## src/rtl/pipeline_gstall_top.sv

```systemverilog
// -----------------------------------------------------------------------------
// pipeline_gstall_top
//
// Valid/data pipeline feeding an output FIFO that drains to a shared resource
// through a req/grant handshake. One global stall freezes the whole pipeline
// (and tells upstream to hold) whenever the FIFO cannot take another word.
//
// Parameters
//   DATA_W     word width
//   STAGES     pipeline register stages (>= 1)
//   BUF_DEPTH  FIFO slots (>= 2, power of two)
//   STALL_REG  0: stall = full && !pop (combinational)
//              1: registered stall raised at BUF_DEPTH-1 entries (one-slot margin)
//   RES_LAT    cycles from a pop to the resource result being valid (>= 0)
//   CNT_W      width of the saturating stall-cycle counter
//
// Ports
//   clk              rising-edge clock
//   reset            asynchronous, active-low reset
//   inputs/in_valid  upstream word; upstream holds both while stall_signal=1
//   flush            synchronous clear of pipeline, FIFO, stall and out_valid tracking
//   arbiter_grant    grant for the current request
//   resource_output  result returned by the shared resource
//   outputs          resource_output passed straight through
//   out_valid        outputs valid this cycle (pop delayed by RES_LAT)
//   arbiter_req      request to the arbiter (FIFO not empty)
//   resource_input   FIFO head word
//   stall_signal     global stall to upstream and the pipeline
//   occupancy        FIFO entry count
//   stall_cycles     saturating count of cycles with stall_signal=1
// -----------------------------------------------------------------------------
module pipeline_gstall_top #(
    parameter int DATA_W    = 32,
    parameter int STAGES    = 3,
    parameter int BUF_DEPTH = 4,
    parameter int STALL_REG = 1,
    parameter int RES_LAT   = 1,
    parameter int CNT_W     = 16
) (
    input  logic                       clk,
    input  logic                       reset,
    input  logic [DATA_W-1:0]          inputs,
    input  logic                       in_valid,
    input  logic                       flush,
    input  logic                       arbiter_grant,
    input  logic [DATA_W-1:0]          resource_output,
    output logic [DATA_W-1:0]          outputs,
    output logic                       out_valid,
    output logic                       arbiter_req,
    output logic [DATA_W-1:0]          resource_input,
    output logic                       stall_signal,
    output logic [$clog2(BUF_DEPTH):0] occupancy,
    output logic [CNT_W-1:0]           stall_cycles
);

    localparam int PTR_W = $clog2(BUF_DEPTH);
    localparam int OCC_W = PTR_W + 1;

    localparam logic [OCC_W-1:0] FULL_OCC   = OCC_W'(BUF_DEPTH);
    localparam logic [OCC_W-1:0] MARGIN_OCC = OCC_W'(BUF_DEPTH - 1);
    localparam logic [CNT_W-1:0] CNT_MAX    = '1;

    // -------------------------------------------------------------------------
    // Handshake terms
    // -------------------------------------------------------------------------
    logic             accept;
    logic             push;
    logic             pop;
    logic [OCC_W-1:0] occ_q, occ_d;

    logic [STAGES-1:0] stg_valid_q, stg_valid_d;
    logic [DATA_W-1:0] stg_data_q [STAGES];

    assign accept      = in_valid && !stall_signal;
    assign push        = stg_valid_q[STAGES-1] && !stall_signal && !flush;
    // The request can only fall through a pop or a flush, so once raised it
    // stays up until granted and the head word cannot change underneath it.
    assign arbiter_req = (occ_q != '0) && !flush;
    assign pop         = arbiter_req && arbiter_grant && !flush;

    // -------------------------------------------------------------------------
    // Pipeline stages
    // -------------------------------------------------------------------------
    always_comb begin
        // NOTE: every always_comb output gets a default first so no path
        // leaves it unassigned, which would otherwise infer a latch.
        stg_valid_d = stg_valid_q;
        if (flush) begin
            stg_valid_d = '0;
        end else if (!stall_signal) begin
            stg_valid_d[0] = accept;
            for (int k = 1; k < STAGES; k++) begin
                stg_valid_d[k] = stg_valid_q[k-1];
            end
        end
    end

    always_ff @(posedge clk or negedge reset) begin
        // NOTE: state registers use non-blocking assignments so every flop
        // samples its inputs from before the edge, independent of block order.
        if (!reset) begin
            stg_valid_q <= '0;
        end else begin
            stg_valid_q <= stg_valid_d;
        end
    end

    // NOTE: data-path storage has no reset; each word is qualified by its
    // valid bit (or by the FIFO pointers), so its reset value is never seen.
    always_ff @(posedge clk) begin
        if (!stall_signal) begin
            stg_data_q[0] <= inputs;
            for (int k = 1; k < STAGES; k++) begin
                stg_data_q[k] <= stg_data_q[k-1];
            end
        end
    end

    // -------------------------------------------------------------------------
    // Output FIFO
    // -------------------------------------------------------------------------
    logic [DATA_W-1:0] fifo_mem [BUF_DEPTH];
    logic [PTR_W-1:0]  wr_ptr_q, wr_ptr_d;
    logic [PTR_W-1:0]  rd_ptr_q, rd_ptr_d;

    always_comb begin
        wr_ptr_d = wr_ptr_q;
        rd_ptr_d = rd_ptr_q;
        occ_d    = occ_q;
        if (flush) begin
            wr_ptr_d = '0;
            rd_ptr_d = '0;
            occ_d    = '0;
        end else begin
            // Power-of-two depth: pointers wrap by plain overflow.
            if (push) wr_ptr_d = wr_ptr_q + PTR_W'(1);
            if (pop)  rd_ptr_d = rd_ptr_q + PTR_W'(1);
            unique case ({push, pop})
                2'b10:   occ_d = occ_q + OCC_W'(1);
                2'b01:   occ_d = occ_q - OCC_W'(1);
                default: occ_d = occ_q;
            endcase
        end
    end

    always_ff @(posedge clk or negedge reset) begin
        if (!reset) begin
            wr_ptr_q <= '0;
            rd_ptr_q <= '0;
            occ_q    <= '0;
        end else begin
            wr_ptr_q <= wr_ptr_d;
            rd_ptr_q <= rd_ptr_d;
            occ_q    <= occ_d;
        end
    end

    always_ff @(posedge clk) begin
        if (push) begin
            fifo_mem[wr_ptr_q] <= stg_data_q[STAGES-1];
        end
    end

    assign resource_input = fifo_mem[rd_ptr_q];
    assign occupancy      = occ_q;

    // -------------------------------------------------------------------------
    // Global stall
    // -------------------------------------------------------------------------
    generate
        if (STALL_REG != 0) begin : g_stall_reg
            logic stall_q, stall_d;

            // Raised one slot early: while stall_q is low the FIFO holds at
            // most BUF_DEPTH-2 words at the previous edge, so the single push
            // that can slip through before the stall lands always fits.
            assign stall_d = !flush && (occ_d >= MARGIN_OCC);

            always_ff @(posedge clk or negedge reset) begin
                if (!reset) begin
                    stall_q <= 1'b0;
                end else begin
                    stall_q <= stall_d;
                end
            end

            assign stall_signal = stall_q;
        end else begin : g_stall_comb
            // A pop in the same cycle frees a slot, so a push can go in at full.
            assign stall_signal = (occ_q == FULL_OCC) && !pop;
        end
    endgenerate

    // -------------------------------------------------------------------------
    // Result-valid alignment to the resource latency
    // -------------------------------------------------------------------------
    generate
        if (RES_LAT == 0) begin : g_lat_none
            assign out_valid = pop;
        end else begin : g_lat_shift
            logic [RES_LAT-1:0] lat_q, lat_d;

            always_comb begin
                lat_d = '0;
                if (!flush) begin
                    lat_d[0] = pop;
                    for (int k = 1; k < RES_LAT; k++) begin
                        lat_d[k] = lat_q[k-1];
                    end
                end
            end

            always_ff @(posedge clk or negedge reset) begin
                if (!reset) begin
                    lat_q <= '0;
                end else begin
                    lat_q <= lat_d;
                end
            end

            assign out_valid = lat_q[RES_LAT-1];
        end
    endgenerate

    assign outputs = resource_output;

    // -------------------------------------------------------------------------
    // Stall statistics (not cleared by flush)
    // -------------------------------------------------------------------------
    logic [CNT_W-1:0] stall_cnt_q, stall_cnt_d;

    assign stall_cnt_d = (stall_signal && (stall_cnt_q != CNT_MAX))
                       ? stall_cnt_q + CNT_W'(1)
                       : stall_cnt_q;

    always_ff @(posedge clk or negedge reset) begin
        if (!reset) begin
            stall_cnt_q <= '0;
        end else begin
            stall_cnt_q <= stall_cnt_d;
        end
    end

    assign stall_cycles = stall_cnt_q;

endmodule

```

## config.mk

```make
export PLATFORM = ihp-sg13g2
export DESIGN_NAME = pipeline_gstall_top
export DESIGN_NICKNAME = d
export VERILOG_FILES = /design/src/rtl/pipeline_gstall_top.sv
export SDC_FILE = /design/constraint.sdc
export NUM_CORES = 1
export LEC_CHECK = 0
export ABC_CLOCK_PERIOD_IN_PS = 3250
export BUFFER_PORTS_ARGS = -buffer_cell sg13g2_buf_2
export CORE_MARGIN = 20
export CORE_UTILIZATION = 31
export DETAILED_ROUTE_END_ITERATION = 10
export GPL_TIMING_DRIVEN = 0
export PLACE_DENSITY = 0.48
export RECOVER_POWER = 25
export SYNTH_ARGS = -nofsm -noshare
export SYNTH_HDL_FRONTEND = slang
export SYNTH_SLANG_ARGS = --single-unit
export TNS_END_PERCENT = 50
```

## constraint.sdc

```tcl
create_clock -name clk -period 3.25 [get_ports clk]
set_input_delay 0 -clock clk [delete_from_list [all_inputs] [get_ports clk]]
set_output_delay 0 -clock clk [all_outputs]
set_load 0.1 [all_outputs]
```

### After elaboration in Yosys (flattened, before gate mapping)

Memories as Yosys holds them, arrays and structs flattened.
Cells that the tools add are included.

| word-level totals | value |
|---|---|
| memory bits (writable) | 224 |
| input port bits | 69 |
| memories kept | 2 |
| logic and storage cells | 44 |
| bits in registers | 28 |
| ROM bits | 0 |
| latch bits | 0 |

| operators by class | value |
|---|---|
| mux-type cells | 12 |
| reduce and logical (&&, ||, !) cells | 13 |
| shift operators | 0 |
| multipliers | 0 |
| div/mod/pow operators | 0 |
| bitwise gates (word level) | 0 |
| $lt $le $gt $ge | 1 |
| add/sub/neg operators | 5 |
| equality and inequality tests | 4 |

Memory list:

| memory | depth | width | rd ports | clocked after Yosys merged registers in | wr ports | RTL line | text |
|---|---|---|---|---|---|---|---|
| fifo_mem | 4 | 32 | 1 | 0 | 1 | 122 | `logic [DATA_W-1:0] fifo_mem [BUF_DEPTH];` |
| stg_data_q | 3 | 32 | 3 | 0 | 3 | 72 | `logic [DATA_W-1:0] stg_data_q [STAGES];` |

Operators by type and width:

| cell | number |
|---|---|
| 16-bit by 1-bit adder with 16-bit output (second input constant) | 1 |
| 16-bit inequality test (second input constant) | 1 |
| 3-bit 2-to-1 mux | 3 |
| 1-bit logical AND | 8 |
| 2-bit 2-to-1 mux | 4 |
| 3-bit one-hot mux with 2 select lines | 1 |
| 2-bit by 1-bit adder with 2-bit output (second input constant) | 2 |
| 1-bit 2-to-1 mux | 4 |
| 2-bit nonzero test | 2 |
| 3-bit by 1-bit adder with 3-bit output (second input constant) | 1 |
| 3-bit by 2-bit >= comparator with 1-bit output (second input constant) | 1 |
| 3-bit nonzero test | 1 |
| 3-bit by 1-bit subtractor with 3-bit output (second input constant) | 1 |
| 2-bit by 1-bit == test with 1-bit output (second input constant) | 1 |
| 2-bit == test (second input constant) | 1 |
| 1-bit zero test | 2 |
| 2-bit inequality test (second input constant) | 1 |

### Longest topological paths before layout

Gate-level depths: netlist of run 1.

| depth | value |
|---|---|
| word-level depth | 9 |
| mapped depth | 7 |

### Worst setup path after synthesis of run 1

Ideal clock, no wire load.

| timing path | value |
|---|---|
| kind | reg2reg |
| start point | reg stall_cnt_q[7], in the netlist stall_cycles[7] |
| end point | reg stall_cnt_q[14], in the netlist stall_cycles[14] |
| clock period less this slack | 1.488 ns |
| cell stages (with the launch flop) | 5 |
| slack | 1.762 ns |
| arrival time | 1.362 ns |
| cells stage by stage | dfrbpq_1 > nand4_1 > nor4_2 > nor2b_1 > mux2_1 |

| between the ends | value |
|---|---|
| word-level cells in the longest chain between the ends | 2 |

RTL lines:

| item | RTL line | text |
|---|---|---|
| from (decl) | 230 | `logic [CNT_W-1:0] stall_cnt_q, stall_cnt_d;` |
| from (signal assigned) | 240 | `stall_cnt_q <= stall_cnt_d;` |
| parallel branches: the longest is 2 deep, another holds 16-bit by 1-bit adder with 16-bit output | -- |  |

Several ways; the timed one is not identified.
A chain may end at the register's enable or synchronous reset.

### Worst setup path after layout of run 1

| timing path | value |
|---|---|
| start point | reg rd_ptr_q[0] |
| end point | out resource_input[17] |

| between the ends | value |
|---|---|
| word-level cells in the longest chain between the ends | 1 |

RTL lines:

| item | RTL line | text |
|---|---|---|
| from (decl) | 124 | `logic [PTR_W-1:0] rd_ptr_q, rd_ptr_d;` |
| from (signal assigned) | 153 | `rd_ptr_q <= rd_ptr_d;` |
| memory 4 x 32 bit | -- |  |
| to (decl) | 50 | `output logic [DATA_W-1:0] resource_input,` |

No other way between the ends.

==> metrics.md, run 1 <==
| Metric | Value |
|---|---|
| Clk Latency, worst-skew pair | 0.29 ns |
| Minimum clock period | 1.91 ns |
| Nets | 1,215 |
| Top Ports | 155 |
| Max-cap viol count | 0 |
| Setup violators final | 0 |
| Worst slew margin | 78.4% |
| Dpl hpwl | 25,600 um |
| Area grow syn2layout | 26.4% |
| Worst hold path class | input pin to register |
| Worst clock skew | 0.00658 ns |
| DR vias/cell | 5.26 |
| Fmax | 525 MHz |
| Hold EP | stg_data_q[0][20] |
| FF+latch count, synth | 252 |
| Clk pwr share | 32.1% |
| DR WL Metal4 | 102 um |
| ANT cells | 0 |
| Sequential fraction of design power | 56.4% |
| Main flop type after synthesis | dfrbpq_1 |
| Hold_sp | inputs[20] |
| Cts hold-fix bufs | 36 |
| Row Count | 65 |
| Setup TNS | 0 ns |
| Starting Density | 31.6% |
| Switching pwr | 1.59 mW |
| Gr usage total | 5.43% |
| CTS tree | done |
| Worst-path fanout max | 8 |
| Status | completed |
| Die height | 290 um |
| Sw Ratio | 20.1% |
| Max-fanout violation count | 0 |
| N_taps | 0 |
| Syn Inst Count | 687 |
| CP peak stage delay | 0.40 ns |
| Slowest CP cell | buf_1 |
| Port Buffer Count | 121 |
| CP required | 3.25 ns |
| Top-count cell post-synth | dfrbpq_1 |
| CTS sink cnt | 252 |
| PostCTS Resize Cnt | 0 |
| R2r worst-path depth | 8 |
| Maximum VDD drop | 2.29 mV |
| Synth cell count leaders | dfrbpq_1, mux2_1, buf_1 |
| R2r endpoint | fifo_mem[0][27] |
| Drt wl/cell | 30.5 um |
| Crit-path cells | buf_1 -> buf_2 -> buf_1 -> mux4_1 -> buf_2 |
| PD cells | 323 mW/mm^2 |
| Flop-to-flop setup slack | 1.37 ns |
| Post-Syn Area per Cell | 28.3 sq um |
| First DRT Iteration DRCs | 135 |
| Post-CTS setup buffer count | 0 |
| Longest Clk Path Bufs | 3 |
| CTS H-tree lvls | 3 |
| Post-synthesis cell type count | 29 |
| WHS Path Cells | 3 |
| CTS Buf Count | 41 |
| Seq/Total Area, Yosys | 63.6% |
| Wl on Metal2 | 17,600 um |
| RSZ-0062 raised after global routing | no |
| Leading area contributor after synthesis | dfrbpq_1 |
| CP arrival | 1.91 ns |
| Metal3 routed WL | 17,200 um |
| Syn Std Cell Area | 0.0194 sq mm |
| Period utilization | 58.6% |
| First-pass GRT wire length | 51,800 um |
| Fraction of layout cells with a size suffix above 1 | 11.5% |
| Post-route ant nets | 0 |
| Fillers | 3,643 |
| Crit Path Category | register to output pin |
| Final Hold Vio Count | 0 |
| # DRC | 0 |
| Die W | 290 um |
| Pin count of the biggest net entering global routing | 9 |
| Congestion Overflow GR | 0 |
| Via count | 6,028 |
| Syn. warnings | 2 |
| Pwr Total | 7.92 mW |
| Crit end category | output pin |
| Area share of the largest cell type after synthesis | 63.6% |
| Comb power frac | 11.5% |
| Detailed Route WL | 34,900 um |
| Leak | 2470 nW |
| DRT Pass-1 Iters | 4 |
| CTS root buffer | buf_8 |
| Core Region | 0.0614 sq mm |
| CTS clk-pin slew, worst paths | 0.03 ns |
| Final GP Congestion | 0.562 |
| Setup crit start kind | register |
| Actual slew at the worst max-slew pin | 0.542 ns |
| Top cells by area, synth | dfrbpq_1, mux2_1, mux4_1 |
| R2r startpoint | stall_signal |
| Initial antenna violation count | 0 |
| Max Transition Viols Final | 0 |
| Final hold slack | 0.262 ns |
| Internal | 6.33 mW |
| Die area | 0.0843 sq mm |
| Vias in the first global route | 6,890 |
==> layout by cell type (no fill, tap or decap), drive strengths merged <==
| cell | Yosys | layout |
|---|---|---|
| nand2b | 9 | 9 |
| or4 | 1 | 1 |
| mux4 | 32 | 32 |
| a221oi | 2 | 2 |
| o21ai | 4 | 4 |
| nor4 | 6 | 6 |
| nand3 | 6 | 6 |
| nand3b | 1 | 1 |
| buf | 72 | 270 |
| and2 | 2 | 2 |
| inv | 6 | 7 |
| dlygate4sd3 | 0 | 36 |
| a21oi | 16 | 16 |
| nor2 | 12 | 12 |
| xor2 | 6 | 6 |
| nand4 | 2 | 2 |
| a21o | 2 | 2 |
| tiehi | 1 | 224 |
| nor3 | 5 | 5 |
| dfrbpq | 252 | 252 |
| nand2 | 11 | 11 |
| and3 | 2 | 2 |
| mux2 | 226 | 226 |
| or2 | 1 | 1 |
| xnor2 | 5 | 5 |
| nor2b | 5 | 5 |
==> critical path: cells and delay by family (launching register included) <==
kind                   cells  cell delay (ns)
DFF                        1             0.16
muxes                      1             0.37
buffers and inverters      4             1.08
==> cell type report <==
| class | instances | area, sq um | share of cell area (%) |
|---|---|---|---|
| buffer | 72 | 689 | 2.81 |
| clock buffer | 41 | 1660 | 6.78 |
| clock inverter | 1 | 10.9 | 0.0443 |
| inverter | 6 | 32.7 | 0.133 |
| multi-input combinational | 356 | 6330 | 25.8 |
| sequential | 252 | 12300 | 50.3 |
| tie | 224 | 1630 | 6.62 |
| timing repair buffer | 193 | 1850 | 7.54 |
==> cells by family (layout without fill, tap and decap cells) <==
family | Yosys count | count (layout) | synth area share [%]
XOR/XNOR | 11 | 11 | 0.822
AND/OR/NAND/NOR | 63 | 63 | 3.17
flip-flops | 252 | 252 | 63.6
AO/OA/AOI/OAI | 24 | 24 | 1.21
other | 1 | 224 | 0.0374
buffers and inverters | 78 | 313 | 3.80
multiplexers | 258 | 258 | 27.4
==> state kept, by name, indices dropped and copies added (netlist names) <==
name          count
rd_ptr_q          2
occupancy         3
stall_cycles     16
stall_signal      1
stg_data_q       96
fifo_mem        128
stg_valid_q       3
wr_ptr_q          2
out_valid         1
==> worst max-delay path by stage <==
stage | startpoint | to | cells past startpoint | slack (ns)
floorplan | stall_cycles[7] | stall_cycles[14] | 4 | 1.76
global placement | stall_signal | fifo_mem[1][14] | 6 | 1.84
detailed placement | stall_signal | fifo_mem[0][23] | 8 | 1.28
CTS | rd_ptr_q[0] | resource_input[17] | 5 | 1.26
global route | stall_signal | fifo_mem[2][3] | 8 | 1.14
finish | rd_ptr_q[0] | resource_input[17] | 5 | 1.34
==> power by group through the flow <==
stage / clock network [mW] / logic [mW] / registers (mW)
2_1_floorplan: 0 / 0.709 / 4.49
3_3_place_gp: 0 / 0.898 / 4.50
3_5_place_dp: 0 / 0.904 / 4.50
4_1_cts: 2.59 / 0.935 / 4.47
5_1_grt: 2.70 / 0.968 / 4.48
6_report: 2.54 / 0.913 / 4.47
==> stage by stage <==
step                cell area, sq um  cells  setup slack (ns)  utilization (%)
CTS                            24700   1145              1.26             40.1
global placement               22100   1031              1.84             36.0
global route                   24500   1145              1.14             40.0
floorplan                      21000    910              1.76                -
detailed placement             22400   1067              1.28             36.5
finish                         24500   1145              1.34             40.0
==> layer usage <==
| metal | global-route usage (%) | up-vias | share of wire [%] |
|---|---|---|---|
| Metal1 | - | 3382 | - |
| Metal2 | 12.3 | 2631 | 50 |
| Metal3 | 9.69 | 15 | 49 |
| Metal4 | 0 | 0 | 0.29 |
| Metal5 | 0 | - | 0 |
No activity file was read; power rests on OpenSTA's default activity.
==> run 2: changes to the inputs <==
- ABC_CLOCK_PERIOD_IN_PS: 3250 -> 1800
- clock period: 3.25 -> 1.8 ns (I/O delays scaled with it)
==> run 2 against run 1 <==
Effect of this change:
- combinational power increased by 80%
- core utilization grew 0.20 points
- global-route usage hardly changed
- critical path depth rose by 4
- largest power group unchanged
- non-clock buffer count up 6
- sequential share of layout area shrank 0.24 points
- largest cell class unchanged
- first-iteration DRC count is 24% higher
- power is 81% higher
- cell count rose by 0.52%
==> metrics.md, run 2 (synthesis gave the netlist of run 1 again) <==
| Metric | Value |
|---|---|
| Max Transition Viols Final | 0 |
| CTS Buf Count | 41 |
| Maximum VDD drop | 4.14 mV |
| Wl on Metal2 | 17,700 um |
| Worst setup path startpoint | stall_signal |
| Initial antenna violation count | 0 |
| Area grow syn2layout | 27.0% |
| Die area | 0.0843 sq mm |
| Period utilization | 90.7% |
| Pwr Total | 14.3 mW |
| Max reg flops | 128 |
| Die height | 290 um |
| Pin count of the biggest net entering global routing | 9 |
| Clk Latency, worst-skew pair | 0.29 ns |
| Non-Filler Instances | 1,151 |
| # DRC | 0 |
| CTS sink cnt | 252 |
| Final GP Congestion | 0.562 |
| Worst setup margin | 0.168 ns |
| Max-cap viol count | 0 |
| Final hold slack | 0.265 ns |
| CTS H-tree lvls | 3 |
| Leak | 2460 nW |
| Core Region | 0.0614 sq mm |
| Most frequent cells in the layout | dfrbpq_1, mux2_1, tiehi, buf_1, buf_2 |
| Final Cell Area | 0.0247 sq mm |
| R2r startpoint | stall_signal |
| Nets | 1,221 |
| First-pass GRT wire length | 52,000 um |
| PD cells | 580 mW/mm^2 |
| CTS root buffer | buf_8 |
| Setup TNS | 0 ns |
| CTS tree | done |
| DR WL Metal4 | 132 um |
| Fillers | 3,636 |
| ANT cells | 0 |
| Hold_sp | inputs[4] |
| Fmax | 613 MHz |
| Actual slew at the worst max-slew pin | 0.441 ns |
| DR vias/cell | 5.26 |
| Max-fanout violation count | 0 |
| Die W | 290 um |
| WHS Path Cells | 3 |
| Worst clock skew | 0.00711 ns |
| Worst hold path class | input pin to register |
| First DRT Iteration DRCs | 167 |
| Metal3 routed WL | 17,200 um |
| Setup violators final | 0 |
| Crit-path cells | buf_8 -> buf_1 -> nand2b_1 -> buf_4 -> nor4_2 -> buf_2 -> buf_8 -> buf_1 -> mux2_1 |
| N_taps | 0 |
| Most common cell after layout, fill and taps aside | dfrbpq_1 |
| Crit end category | register |
| Port Buffer Count | 121 |
| R2r worst-path depth | 9 |
| Area of the multi-input gates | 0.00633 sq mm |
| DRT Pass-1 Iters | 4 |
| Congestion Overflow GR | 0 |
| CP required | 1.97 ns |
| Worst-path fanout max | 8 |
| Row Count | 65 |
| RSZ-0062 raised after global routing | no |
| CP peak stage delay | 0.26 ns |
| CTS clk-pin slew, worst paths | 0.03 ns |
| Fraction of layout cells with a size suffix above 1 | 12.9% |
| Post-route ant nets | 0 |
| Top Ports | 155 |
| Longest Clk Path Bufs | 3 |
| Minimum clock period | 1.63 ns |
| Placed cells | 1,067 |
| Starting Density | 31.6% |
| Pre-CTS WS | -0.169 ns |
| Vias in the first global route | 6,920 |
| Final Core Density | 40.2% |
| Detailed Route WL | 35,000 um |
| Final Hold Vio Count | 0 |
| Post-DP Area | 0.0224 sq mm |
| Setup crit start kind | register |
| Top reg by flops | fifo_mem |
| Slowest CP cell | buf_1 |
| Dpl hpwl | 25,600 um |
| Drt wl/cell | 30.4 um |
| Gr usage total | 5.44% |
| Crit Path Category | register to register |
| FF/Latch Area | 0.0123 sq mm |
| Status | completed |
| CP arrival | 1.80 ns |
| Via count | 6,055 |
| Worst slew margin | 82.4% |
## run 2: cell count changes in the layout (fill, tap and decap cells not counted), sizes merged
cell,previous run,this run
buf,270,276
## run 2: metal layers
layer	track usage, %	vias up	part of all wire, %
Metal5	0	-	0
Metal4	0	0	0.38
Metal3	9.70	20	49
Metal2	12.3	2639	50
Metal1	-	3396	-
## run 2: final cells by class
| class | instances | area share (%) |
|---|---|---|
| Tie cell | 224 | 6.59 |
| Sequential cell | 252 | 50.0 |
| Multi-Input combinational cell | 356 | 25.7 |
| Clock inverter | 1 | 0.0441 |
| Clock buffer | 41 | 6.74 |
| Timing Repair Buffer | 200 | 7.96 |
| Inverter | 6 | 0.132 |
| Buffer | 71 | 2.83 |
## run 2: path summary, 6_finish.rpt
path / slack (ns) / end
max: 0.17 / fifo_mem[1][1]
min: 0.27 / stg_data_q[0][4]
max reg2reg: 0.17 / fifo_mem[1][1]
min reg2reg: 0.29 / stall_cycles[6]
max in group asynchronous: 0.87 / stall_cycles[0]
min in group asynchronous: 0.36 / stall_cycles[9]
## run 2: where the power goes
part	switching [mW]	internal [mW]
logic	1.11	0.539
registers	0.134	7.93
clock network	1.64	2.95
## run 2: critical path: cells and delay by family (launching register included)
family / cells / cell delay (ns)
buffers and inverters: 6 / 0.81
DFF: 1 / 0.19
muxes: 1 / 0.23
and+or+nand+nor: 2 / 0.28
## run 2: what timing repair did
action	4_1_cts	5_1_grt
pin swaps	3	0
hold buffers	36	0
setup buffers	7	0
cloned	0	0
gates resized for setup	4	8
endpoints found under the hold margin	39	0
endpoints found under the setup margin	101	50
